`config.mk`:
```
export PLATFORM = ihp-sg13g2
export DESIGN_NAME = debounce_sync
export DESIGN_NICKNAME = d
export VERILOG_FILES = /design/src/rtl/debounce_sync.sv
export SDC_FILE = /design/constraint.sdc
export NUM_CORES = 1
export LEC_CHECK = 0
export ABC_AREA = 1
export BUFFER_PORTS_ARGS = -buffer_cell sg13g2_buf_2
export CAP_MARGIN = 20
export CORE_AREA = 20 20 83 86
export CTS_BUF_LIST = sg13g2_buf_4
export DETAILED_ROUTE_END_ITERATION = 7
export DIE_AREA = 0 0 103 106
export GPL_ROUTABILITY_DRIVEN = 0
export PLACE_DENSITY = 0.44
export SETUP_SLACK_MARGIN = 0.3
export SLEW_MARGIN = 20
export SYNTH_ARGS = -nofsm -noshare
export SYNTH_HDL_FRONTEND = slang
export SYNTH_SLANG_ARGS = --single-unit
```
`constraint.sdc`:
```
create_clock -name clock -period 1.8 [get_ports clock]
set_input_delay 0.36 -clock clock [delete_from_list [all_inputs] [get_ports clock]]
set_output_delay 0.36 -clock clock [all_outputs]
set_load 0.03 [all_outputs]
```
`src/rtl/debounce_sync.sv`:
```
// Debouncer for a bouncy asynchronous input: a multi-flop synchroniser feeds a
// four-state qualification FSM that emits a clean level plus rise/fall strobes.
module debounce_sync #(
  parameter int SYNC_STAGES     = 2,
  parameter int DEBOUNCE_CYCLES = 16
) (
  input  logic clock,
  input  logic reset_n,
  input  logic d_raw,
  output logic d_clean,
  output logic rise,
  output logic fall,
  output logic busy
);
  localparam int CNT_W = $clog2(DEBOUNCE_CYCLES) + 1;
  localparam logic [CNT_W-1:0] CNT_LAST = CNT_W'(DEBOUNCE_CYCLES - 1);

  if (SYNC_STAGES < 2) begin : g_bad_sync
    $error("debounce_sync: SYNC_STAGES must be >= 2");
  end
  if (DEBOUNCE_CYCLES < 2) begin : g_bad_deb
    $error("debounce_sync: DEBOUNCE_CYCLES must be >= 2");
  end

  typedef enum logic [1:0] {STABLE_LOW, CHECK_HIGH, STABLE_HIGH, CHECK_LOW} state_t;

  logic [SYNC_STAGES-1:0] sync_q;
  logic                   s;
  state_t                 state;
  logic [CNT_W-1:0]       cnt;

  always_ff @(posedge clock) begin
    if (!reset_n) sync_q <= '0;
    else          sync_q <= {sync_q[SYNC_STAGES-2:0], d_raw};
  end

  assign s = sync_q[SYNC_STAGES-1];

  // Strobes default low every cycle; busy tracks the state being entered.
  always_ff @(posedge clock) begin
    if (!reset_n) begin
      state   <= STABLE_LOW;
      cnt     <= '0;
      d_clean <= 1'b0;
      rise    <= 1'b0;
      fall    <= 1'b0;
      busy    <= 1'b0;
    end else begin
      rise <= 1'b0;
      fall <= 1'b0;
      unique case (state)
        STABLE_LOW: begin
          if (s) begin
            state <= CHECK_HIGH;
            cnt   <= CNT_W'(1);
            busy  <= 1'b1;
          end else begin
            cnt   <= '0;
          end
        end
        CHECK_HIGH: begin
          if (!s) begin
            state <= STABLE_LOW;
            cnt   <= '0;
            busy  <= 1'b0;
          end else if (cnt == CNT_LAST) begin
            state   <= STABLE_HIGH;
            cnt     <= '0;
            d_clean <= 1'b1;
            rise    <= 1'b1;
            busy    <= 1'b0;
          end else begin
            cnt <= cnt + CNT_W'(1);
          end
        end
        STABLE_HIGH: begin
          if (!s) begin
            state <= CHECK_LOW;
            cnt   <= CNT_W'(1);
            busy  <= 1'b1;
          end else begin
            cnt   <= '0;
          end
        end
        CHECK_LOW: begin
          if (s) begin
            state <= STABLE_HIGH;
            cnt   <= '0;
            busy  <= 1'b0;
          end else if (cnt == CNT_LAST) begin
            state   <= STABLE_LOW;
            cnt     <= '0;
            d_clean <= 1'b0;
            fall    <= 1'b1;
            busy    <= 1'b0;
          end else begin
            cnt <= cnt + CNT_W'(1);
          end
        end
        default: begin
          state <= STABLE_LOW;
          cnt   <= '0;
          busy  <= 1'b0;
        end
      endcase
    end
  end
endmodule

```
# Yosys cells after proc, flatten, opt, wreduce, memory -nomap -nowiden
# Index checks and enable logic that the tools add are counted.
totals:
  register_bits: 13
  in_bits: 3
  out_inout_bits: 4
  word_cells: 54
op_classes:
  addsub: 1
  n_eq_ne: 12
  muxes: 25
  bitwise: 2
  n_reduce_logical: 7
ops:
  columns: ["cell", "count"]
  rows:
  - ["5-bit case mux with 4 select lines", 1]
  - ["5-bit 2-to-1 mux", 3]
  - ["1-bit 2-to-1 mux", 12]
  - ["2-bit 2-to-1 mux", 6]
  - ["2-bit != test, second input constant", 6]
  - ["2-bit case mux with 4 select lines", 1]
  - ["3-bit != test, second input constant", 2]
  - ["5-bit by 1-bit adder with 5-bit output, second input constant", 1]
  - ["5-bit by 4-bit == test with 1-bit output, second input constant", 1]
  - ["5-bit AND reduction", 1]
  - ["2-bit == test, second input constant", 2]
  - ["1-bit case mux with 4 select lines", 1]
  - ["4-bit AND reduction", 1]
  - ["3-bit AND reduction", 1]
  - ["3-bit OR reduction", 1]
  - ["2-bit by 1-bit == test with 1-bit output, second input constant", 1]
  - ["2-bit zero test", 1]
  - ["1-bit NOT", 2]
  - ["1-bit case mux with 2 select lines", 1]
  - ["2-bit AND reduction", 1]
  - ["2-bit nonzero test", 1]

# Logic depth before layout (Yosys ltp)
# Gate-level depths: netlist (run 1).
depth:
  word_depth: 4
  depth_mapped: 6
  ltp_nobuf: 6

# Worst setup path after synthesis (run 1)
# No wires, ideal clock.
synth_path:
  path_kind: "flip-flop to flip-flop"
  start: "register cnt[0]"
  end: "register rise"
  setup_ns: 0.125
  arrival_ns: 0.594
  required_ns: 1.675
  slack_ns: 1.081
  stages_incl_launch_ff: 5
  n_path_buf: 0
  period_less_slack_ns: 0.719
  cell_sequence: "dfrbpq_1 nand3_1 nor3_2 nand4_1 nor2_1"
synth_between:
  elab_chain_cells: 2
synth_rtl:
  columns: ["item", "line_no", "source"]
  rows:
  - ["start, declared", "30", "logic [CNT_W-1:0] cnt;"]
  - ["start signal, assigned", "73", "cnt <= cnt + CNT_W'(1);"]
  - ["start signal, assigned", "97", "cnt <= cnt + CNT_W'(1);"]
  - ["5-bit by 4-bit == test with 1-bit output", "66", "end else if (cnt == CNT_LAST) begin"]
  - ["1-bit 2-to-1 mux", "66", null]
  - ["end signal, assigned", "45", "rise <= 1'b0;"]
  - ["end signal, assigned", "49", "rise <= 1'b0;"]
  - ["end signal, assigned", "70", "rise <= 1'b1;"]
  - ["end, declared", "11", "output logic rise,"]
# Every way passes these cells.
# A chain may end at the register's enable or synchronous reset.

# Worst setup path in the final report (run 1)
layout_path:
  start: "register state[1]"
  end: "register cnt[3]"
layout_between:
  elab_chain_cells: 2
  elab_cells_between_ends: 5
  classes_between: "eq/ne (3); mux (1); reduce/logical (1)"
layout_rtl:
  columns: ["item", "line_no", "source"]
  rows:
  - ["start, declared", "29", "state_t state;"]
  - ["start signal, assigned", "42", "state <= STABLE_LOW;"]
  - ["start signal, assigned", "54", "state <= CHECK_HIGH;"]
  - ["start signal, assigned", "63", "state <= STABLE_LOW;"]
  - ["2-bit == test (tied with other cells)", "51", "unique case (state)"]
  - ["5-bit case mux with 4 select lines (*)", "51", null]
# Mark *: on every way between the ends. The rest lies on a longest branch, timed or not.

==> results of run 1 <==
power groups by stage:
| stage | registers, mW | logic (mW) | clock network (mW) |
|---|---|---|---|
| floorplan | 0.402 | 0.00672 | 0 |
| global placement | 0.401 | 0.0123 | 0 |
| detailed placement | 0.401 | 0.0124 | 0 |
| CTS | 0.396 | 0.0125 | 0.130 |
| global route | 0.395 | 0.0151 | 0.141 |
| finish | 0.396 | 0.0124 | 0.125 |
area by class of cell:
type	instances	area, µm²
tie	13	94.3
clock inverter	1	5.44
fill	260	2540
sequential	13	637
multi-input combinational	39	336
inverter	12	65.3
clock buffer	3	43.5
timing repair buffer	6	54.4
metrics by stage:
stage / area (µm²) / instances / total power [mW]
after global placement: 1190 / 83 / 0.414
after global routing: 1240 / 87 / 0.552
after floorplan: 1130 / 77 / 0.409
after detailed placement: 1190 / 83 / 0.414
after CTS: 1240 / 87 / 0.538
final: 1240 / 87 / 0.533
Yosys cell counts:
master,number,share of area
a21oi_1,3,0.026
dfrbpq_1,13,0.61
inv_1,12,0.063
nand2_1,16,0.11
nand2b_1,1,0.0087
nand3_1,1,0.0087
nand4_1,2,0.021
nor2_1,6,0.042
nor2b_1,2,0.017
nor3_1,5,0.043
nor3_2,1,0.016
tiehi,1,0.0069
xnor2_1,1,0.014
xor2_1,1,0.014
cells in the final DEF (no fill, tap or decap):
cell type,count
nand4_1,2
a21oi_1,3
nand2b_1,1
inv_1,13
nor2b_1,2
nor2_1,6
nand2_1,16
xor2_1,1
buf_4,3
nor3_2,1
dfrbpq_1,13
xnor2_1,1
buf_2,6
nand3_1,1
nor3_1,5
tiehi,13
worst reg2reg max path, stage delays in order (launching register included):
cell and delay [ns]:
dfrbpq_1 0.23, xor2_1 0.13, nand2_1 0.07, inv_1 0.05
nand2_1 0.11, nor3_1 0.11
registers in the layout, summed over array words and instances (netlist names):
signal,count
cnt,5
state,2
fall,1
busy,1
sync_q,2
d_clean,1
rise,1
cells by family (layout without fill, tap and decap cells):
family                 count (synthesis)  after routing
AO/OA/AOI/OAI                          3              3
buffers and inverters                 12             22
other                                  1             13
AND/OR/NAND/NOR                       34             34
XOR/XNOR                               2              2
flip-flops                            13             13
worst paths after layout:
kind | start | slack [ns] | endpoint
worst max-delay path | state[1] | 0.95 | cnt[3]
worst min-delay path | sync_q[0] | 0.26 | sync_q[1]
worst max register to register | state[1] | 0.95 | cnt[3]
worst min register to register | sync_q[0] | 0.26 | sync_q[1]
layer usage:
metal | vias to the layer above | global-route usage | share of wire
Metal3 | 6 | 0.0306 | 0.44
Metal1 | 241 | - | -
Metal4 | 0 | 0 | 0.019
Metal5 | - | 0 | 0
Metal2 | 159 | 0.0671 | 0.54
==> results.ini, run 1 <==
[clocking]
insertion_delay_ns=0.17
path_clk_slew_ns=0.05
h-tree-depth=1
cts_setup_buffers=0
cts_inserted_buffers=3
hold_buffers=0
max-clock-path-buffers=2
cts_tree=done
cts_root_buffer=buf_4
ctsResizeCount=0
cts.sinks=13

[sta]
drv_slew=0
rsz0062_at_grt=false
hold_viol_final=0
worst_slack_ns=0.953
holdWs_ns=0.260
tightest_slew_ns=0.174
finalCritPeriodShare=0.470
drv_fanout=0
max_freq_ghz=1.18
period_minus_slack_ns=0.847
relSlewSlack=0.931
tns_ns=0
clock_skew_ns=0.000475
setup_violations=0

[synth]
synth_compound_area_frac=0.0260
synth_comb_area_leader=simple AND/OR/NAND/NOR gates
synth.distinct_cells=14
synthesis.instances=65
synth_seq_cells=13
yosys_warnings=1
synth-xor-area-share=0.0278
synth_mux_area_frac=0
netlist_area_um2=1050
avgSynthCellArea_um2=16.1
synth-seq-area-share=0.609
yosys.area_share.simple=0.267

[routing]
wl_metal4_um=26
metal3_length_um=599
postRouteAntennaNets=0
detail_route.wl_per_cell_um=15.7
metal2_length_um=742
wl_mm=1.37
drc_errors=0
num_vias=406
dr.pass1.iters=4
viasPerCell=4.67
drtIter0Drc=24

[critical_path]
arrival_ns=0.88
critical_path_buf_inv_count=1
cp_max_fo=5
r2r_cells=5
cp_data_required_time_ns=1.84
cp-end-kind=register
cp.depth=5
critPathLaunchType=register
crit_chain=xor2_1 > nand2_1 > inv_1 > nand2_1 > nor3_1
crit_top_cell=nand2_1
cpMaxStageDelayCell=dfrbpq_1
cp_top_family=simple AND/OR/NAND/NOR gates
critPathMaxStageDelay_ns=0.23
critPathKind=reg -> reg

[pwr]
irDropWorstVdd_v=0.00274
p_sw_frac=0.135
seqPwrFrac=0.742
p_int_uw=461
power_density_nw_per_um2=432
p_switching_uw=72.2
p_comb_frac=0.023
p_leak_nw=159
power_frac_clock=0.234

[floorplan]
initial_utilization=0.277
io_pins=7
num_rows=16
die_w_um=103
die_area_um2=10900
core-area_um2=3770
nWellTaps=0
die_h_um=106

[grt]
grt_pass1_wl_mm=2.63
gr-usage-all-layers=0.0230
grt.overflow.total=0
antenna_found_initial=0
grt_max_degree=9
grt_pass1_vias=452

[min_path]
holdCritPathClass=reg -> reg
min_path_cells=2

[placement]
dp_hpwl_mm=1.10
port_buffers=6
place_ws_ns=0.898

[run_status]
outcome=complete, no violations

[finish]
fin_util=0.327
drive_gt1_frac=0.115
nets=91
n_antenna_cell=0
area_growth_pct=18.2

[flow_run]
drv_cap=0

No activity file was read; power rests on OpenSTA's default activity.
==> run 2: changes to the inputs <==
==> constraint.sdc (replaced) <==
create_clock -name clock -period 0.8 [get_ports clock]
set_input_delay 0.16 -clock clock [delete_from_list [all_inputs] [get_ports clock]]
set_output_delay 0.16 -clock clock [all_outputs]
set_load 0.03 [all_outputs]
==> results.ini, run 2 (same netlist as run 1, synthesis figures left out) <==
[floorplan]
initial_utilization=0.277  ; unchanged
io_pins=7  ; unchanged
core-area_um2=3770  ; unchanged
nWellTaps=0  ; unchanged
die_h_um=106  ; unchanged
die_w_um=103  ; unchanged
num_rows=16  ; unchanged
die_area_um2=10900  ; unchanged

[run_status]
violations=setup timing
outcome=finished, violations left  ; was complete, no violations

[placement]
port_buffers=6  ; unchanged
dp_hpwl_mm=1.11  ; was 1.10 mm
placed_area_um2=1260  ; was 1190 µm²

[routing]
wl_mm=1.60  ; was 1.37 mm
viasPerCell=4.43  ; was 4.67
drtIter0Drc=24  ; unchanged
detail_route.wl_per_cell_um=15.1  ; was 15.7 µm
drc_errors=0  ; unchanged
num_vias=470  ; was 406
postRouteAntennaNets=0  ; unchanged
dr.pass1.iters=4  ; unchanged

[critical_path]
cpMaxStageDelayCell=dfrbpq_2  ; was dfrbpq_1
critPathMaxStageDelay_ns=0.19  ; was 0.23 ns
r2r_cells=6  ; was 5
cp_max_fo=4  ; was 5
crit_chain=nand3_1 > nor3_2 > buf_1 > nand2_2 > nand2b_1 > nand2_1  ; was xor2_1 > nand2_1 > inv_1 > nand2_1 > nor3_1
critPathLaunchType=register  ; unchanged
cp-end-kind=register  ; unchanged
cp_data_required_time_ns=0.86  ; was 1.84 ns
timing.rr.end=state[1]  ; was cnt[3]
arrival_ns=0.87  ; was 0.88 ns
cp-endpoint=state[1]  ; was cnt[3]
r2r-start=cnt[2]  ; was state[1]
reg2reg_slack_ns=-0.007  ; was 0.95 ns
worstSetupStartpoint=cnt[2]  ; was state[1]
critPathKind=reg -> reg  ; unchanged

[sta]
drv_fanout=0  ; unchanged
drv_slew=0  ; unchanged
hold_viol_final=0  ; unchanged
finalCritPeriodShare=1.01  ; was 0.470
relSlewSlack=0.944  ; was 0.931
worst_slack_ns=-0.00657  ; was 0.953 ns
setup_violations=1  ; was 0
period_minus_slack_ns=0.807  ; was 0.847 ns
tightest_slew_ns=0.141  ; was 0.174 ns
rsz0062_at_grt=true  ; was false
max_freq_ghz=1.24  ; was 1.18 GHz
clock_skew_ns=0.00163  ; was 0.000475 ns

[grt]
grt.overflow.total=0  ; unchanged
grt_pass1_wl_mm=2.70  ; was 2.63 mm
metal2_usage=0.0639  ; was 0.0671
grt_pass1_vias=475  ; was 452
antenna_found_initial=0  ; unchanged
gr-usage-all-layers=0.0236  ; was 0.0230
use_metal3=0.0349  ; was 0.0306
metal4_usage=0  ; unchanged
busiest_layer=Metal2  ; unchanged
grt_max_degree=9  ; unchanged

[finish]
top_regs=cnt x5, state x2, sync_q x2  ; unchanged
area_growth_pct=44.8  ; was 18.2%
fin_util=0.401  ; was 0.327
top_register=cnt  ; unchanged
layout_common_cells=18 x buf_1, 13 x tiehi, 10 x inv_1, 10 x nand2_1, 7 x dfrbpq_2  ; was 16 x nand2_1, 13 x inv_1, 13 x dfrbpq_1, 13 x tiehi
n_antenna_cell=0  ; unchanged
final_common_cell=buf_1  ; was nand2_1
drive_gt1_frac=0.311  ; was 0.115
largest_reg_flops=5  ; unchanged
nets=110  ; was 91
final_area_um2=1510  ; was 1240 µm²
final.fill_count=244  ; was 260

[pwr]
power_density_nw_per_um2=805  ; was 432 nW/µm²
irDropWorstVdd_v=0.00338  ; was 0.00274 V
p_leak_nw=147  ; was 159 nW

[flow_run]
drv_cap=0  ; unchanged

[clocking]
path_clk_slew_ns=0.05  ; about the same
cts_root_buffer=buf_4  ; unchanged
cts.sinks=13  ; unchanged
cts_tree=done  ; unchanged
hold_buffers=0  ; unchanged
max-clock-path-buffers=2  ; unchanged
insertion_delay_ns=0.17  ; about the same
cts_inserted_buffers=3  ; unchanged
h-tree-depth=1  ; unchanged

[min_path]
holdCritPathClass=in -> reg  ; was reg -> reg

==> run 2: cell count changes in the layout (fill, tap and decap cells not counted), sizes merged <==
cell  before  now
buf        9   28
==> run 2: per-layer routing <==
layer,wire length [µm],share of wire
Metal2,899,0.56
Metal3,666,0.42
Metal4,36,0.022
Metal5,0,0
==> run 2: layout make-up <==
class | instances | area [µm²] | area share
tie | 13 | 94.3 | 0.0624
sequential | 13 | 650 | 0.429
timing repair buffer | 25 | 252 | 0.167
inverter | 12 | 70.8 | 0.0468
clock inverter | 1 | 5.44 | 0.00360
clock buffer | 3 | 43.5 | 0.0288
multi-input combinational | 39 | 397 | 0.263
==> run 2: power by group <==
part / internal, mW / total, mW / switching [mW]
clock: 0.142 / 0.285 / 0.142
combinational: 0.0158 / 0.0398 / 0.0240
sequential: 0.889 / 0.894 / 0.00457
==> run 2: critical path: cells and delay by family, from the launching register on <==
kind	cells	cell delay [ns]
flops	1	0.19
simple gates	5	0.39
buf+inv	1	0.11
==> run 2: how the worst min path moves through the flow <==
stage	from	endpoint	slack, ns	cells after the start
2_1_floorplan	sync_q[0]	sync_q[1]	0.24	2
3_3_place_gp	sync_q[0]	sync_q[1]	0.24	2
3_5_place_dp	sync_q[0]	sync_q[1]	0.25	2
4_1_cts	d_raw	sync_q[0]	0.12	3
5_1_grt	d_raw	sync_q[0]	0.13	3
6_report	d_raw	sync_q[0]	0.13	3
==> run 2: stage by stage <==
| stage | power [mW] | cells | hold WS [ns] | setup slack [ns] | TNS [ns] |
|---|---|---|---|---|---|
| after floorplan | 0.921 | 77 | 0.239 | 0.0811 | 0 |
| after global placement | 0.933 | 86 | 0.244 | 0.0219 | 0 |
| after detailed placement | 0.933 | 86 | 0.250 | -0.0240 | -0.0374 |
| after CTS | 1.23 | 102 | 0.122 | -0.0168 | -0.0349 |
| after global routing | 1.26 | 106 | 0.131 | -0.0902 | -0.424 |
| final | 1.22 | 106 | 0.130 | -0.00657 | -0.00657 |
==> run 2: what timing repair did <==
item	4_1_cts	5_1_grt
gates resized for setup	17	4
pin swaps	5	3
setup endpoints to repair	15	15
setup buffers	12	4
==> run 3: changes to the inputs <==
==> constraint.sdc (replaced) <==
create_clock -name clock -period 1 [get_ports clock]
set_input_delay 0.2 -clock clock [delete_from_list [all_inputs] [get_ports clock]]
set_output_delay 0.2 -clock clock [all_outputs]
set_load 0.03 [all_outputs]
==> results.ini, run 3 (same netlist as run 1, synthesis figures left out) <==
[run_status]
outcome=complete, no violations  ; was finished, violations left

[clocking]
cts_inserted_buffers=3  ; unchanged
max-clock-path-buffers=2  ; unchanged
path_clk_slew_ns=0.05  ; about the same
cts_tree=done  ; unchanged
cts.sinks=13  ; unchanged
insertion_delay_ns=0.17  ; about the same
h-tree-depth=1  ; unchanged
cts_root_buffer=buf_4  ; unchanged

[grt]
grt.overflow.total=0  ; unchanged
grt_pass1_wl_mm=2.71  ; was 2.70 mm
gr-usage-all-layers=0.0240  ; was 0.0236
grt_pass1_vias=463  ; was 475
antenna_found_initial=0  ; unchanged
grt_max_degree=9  ; unchanged

[finish]
layout_common_cells=15 x buf_1, 13 x nand2_1, 13 x tiehi  ; was 18 x buf_1, 13 x tiehi, 10 x inv_1, 10 x nand2_1, 7 x dfrbpq_2
nets=111  ; was 110
area_growth_pct=39.6  ; was 44.8%
top_regs=cnt x5, state x2, sync_q x2  ; unchanged
top_register=cnt  ; unchanged
largest_reg_flops=5  ; unchanged
drive_gt1_frac=0.280  ; was 0.311
final_common_cell=buf_1  ; unchanged
n_antenna_cell=0  ; unchanged

[sta]
max_freq_ghz=1.19  ; was 1.24 GHz
drv_fanout=0  ; unchanged
setup_violations=0  ; was 1
tightest_slew_ns=0.156  ; was 0.141 ns
finalCritPeriodShare=0.843  ; was 1.01
relSlewSlack=0.938  ; was 0.944
worst_slack_ns=0.157  ; was -0.00657 ns
clock_skew_ns=0.00184  ; was 0.00163 ns
tns_ns=0  ; was -0.00657 ns
drv_slew=0  ; unchanged
rsz0062_at_grt=true  ; unchanged
period_minus_slack_ns=0.843  ; was 0.807 ns
hold_viol_final=0  ; unchanged

[placement]
dp_hpwl_mm=1.04  ; was 1.11 mm
port_buffers=6  ; unchanged
place_ws_ns=0.178  ; was -0.0240 ns

[routing]
wl_mm=1.76  ; was 1.60 mm
dr.pass1.iters=4  ; unchanged
num_vias=491  ; was 470
postRouteAntennaNets=0  ; unchanged
metal2_length_um=998  ; was 899 µm
wl_metal4_um=60  ; was 36 µm
drtIter0Drc=36  ; was 24
detail_route.wl_per_cell_um=16.4  ; was 15.1 µm
viasPerCell=4.59  ; was 4.43
drc_errors=0  ; unchanged
metal3_length_um=697  ; was 666 µm

[floorplan]
num_rows=16  ; unchanged
nWellTaps=0  ; unchanged
die_area_um2=10900  ; unchanged
die_w_um=103  ; unchanged
initial_utilization=0.277  ; unchanged
die_h_um=106  ; unchanged
io_pins=7  ; unchanged
core-area_um2=3770  ; unchanged

[critical_path]
cpMaxStageDelayCell=dfrbpq_1  ; was dfrbpq_2
cp_data_required_time_ns=1.06  ; was 0.86 ns
critPathLaunchType=register  ; unchanged
critPathMaxStageDelay_ns=0.19  ; about the same
critPathKind=reg -> reg  ; unchanged
cp-end-kind=register  ; unchanged
crit_chain=nand3_1 > nor3_2 > buf_1 > nand2_2 > nand2b_1 > nand2_1  ; unchanged
arrival_ns=0.90  ; was 0.87 ns
cp_max_fo=4  ; unchanged

[pwr]
p_leak_nw=149  ; was 147 nW
irDropWorstVdd_v=0.00507  ; was 0.00338 V
power_density_nw_per_um2=661  ; was 805 nW/µm²

[min_path]
holdCritPathClass=in -> reg  ; unchanged

[flow_run]
drv_cap=0  ; unchanged

==> run 3: path summary, 6_finish.rpt <==
kind	from	endpoint	slack, ns	depth (start not counted)
max	cnt[2]	state[1]	0.16	6
min	d_raw	sync_q[0]	0.17	3
max reg2reg	cnt[2]	state[1]	0.16	6
min reg2reg	sync_q[0]	sync_q[1]	0.26	2
==> run 3: where the power goes <==
part / internal, mW / total, mW / switching (mW)
clock network: 0.114 / 0.223 / 0.109
registers: 0.710 / 0.714 / 0.00320
logic: 0.00991 / 0.0284 / 0.0185
==> run 3: worst max-delay path: cells and delay by family, from the launching register on <==
kind | cells | cell delay, ns
buffers and inverters | 1 | 0.12
DFF | 1 | 0.19
and+or+nand+nor | 5 | 0.42
==> run 3: per-layer routing <==
layer | part of all wire | vias to the layer above | global-route usage
Metal4 | 0.034 | 0 | 0
Metal5 | 0 | - | 0
Metal1 | - | 281 | -
Metal3 | 0.40 | 9 | 0.0349
Metal2 | 0.57 | 201 | 0.0657
==> run 3: through the flow <==
step | hold slack [ns] | total power, mW | utilization | area (µm²) | instances
global placement | 0.245 | 0.745 | 0.318 | 1200 | 83
global route | 0.166 | 0.996 | 0.387 | 1460 | 107
detailed placement | 0.247 | 0.745 | 0.318 | 1200 | 83
finish | 0.169 | 0.965 | 0.387 | 1460 | 107
floorplan | 0.239 | 0.736 | - | 1150 | 77
CTS | 0.162 | 0.970 | 0.367 | 1380 | 102
==> run 3: layout make-up <==
| class | count | area, µm² |
|---|---|---|
| clock inverters | 1 | 5.44 |
| multi-input cells | 39 | 383 |
| repair buffers | 26 | 220 |
| clock buffers | 3 | 43.5 |
| fillers | 251 | 2320 |
| inverters | 12 | 68.9 |
| tie cells | 13 | 94.3 |
| flip-flops and latches | 13 | 644 |
==> run 3: repair_timing <==
action | 4_1_cts | 5_1_grt
setup buffers | 15 | 5
cloned | 0 | 0
setup endpoints to repair | 9 | 13
hold buffers | 0 | 0
pin swaps | 2 | 6
resized for setup | 6 | 11
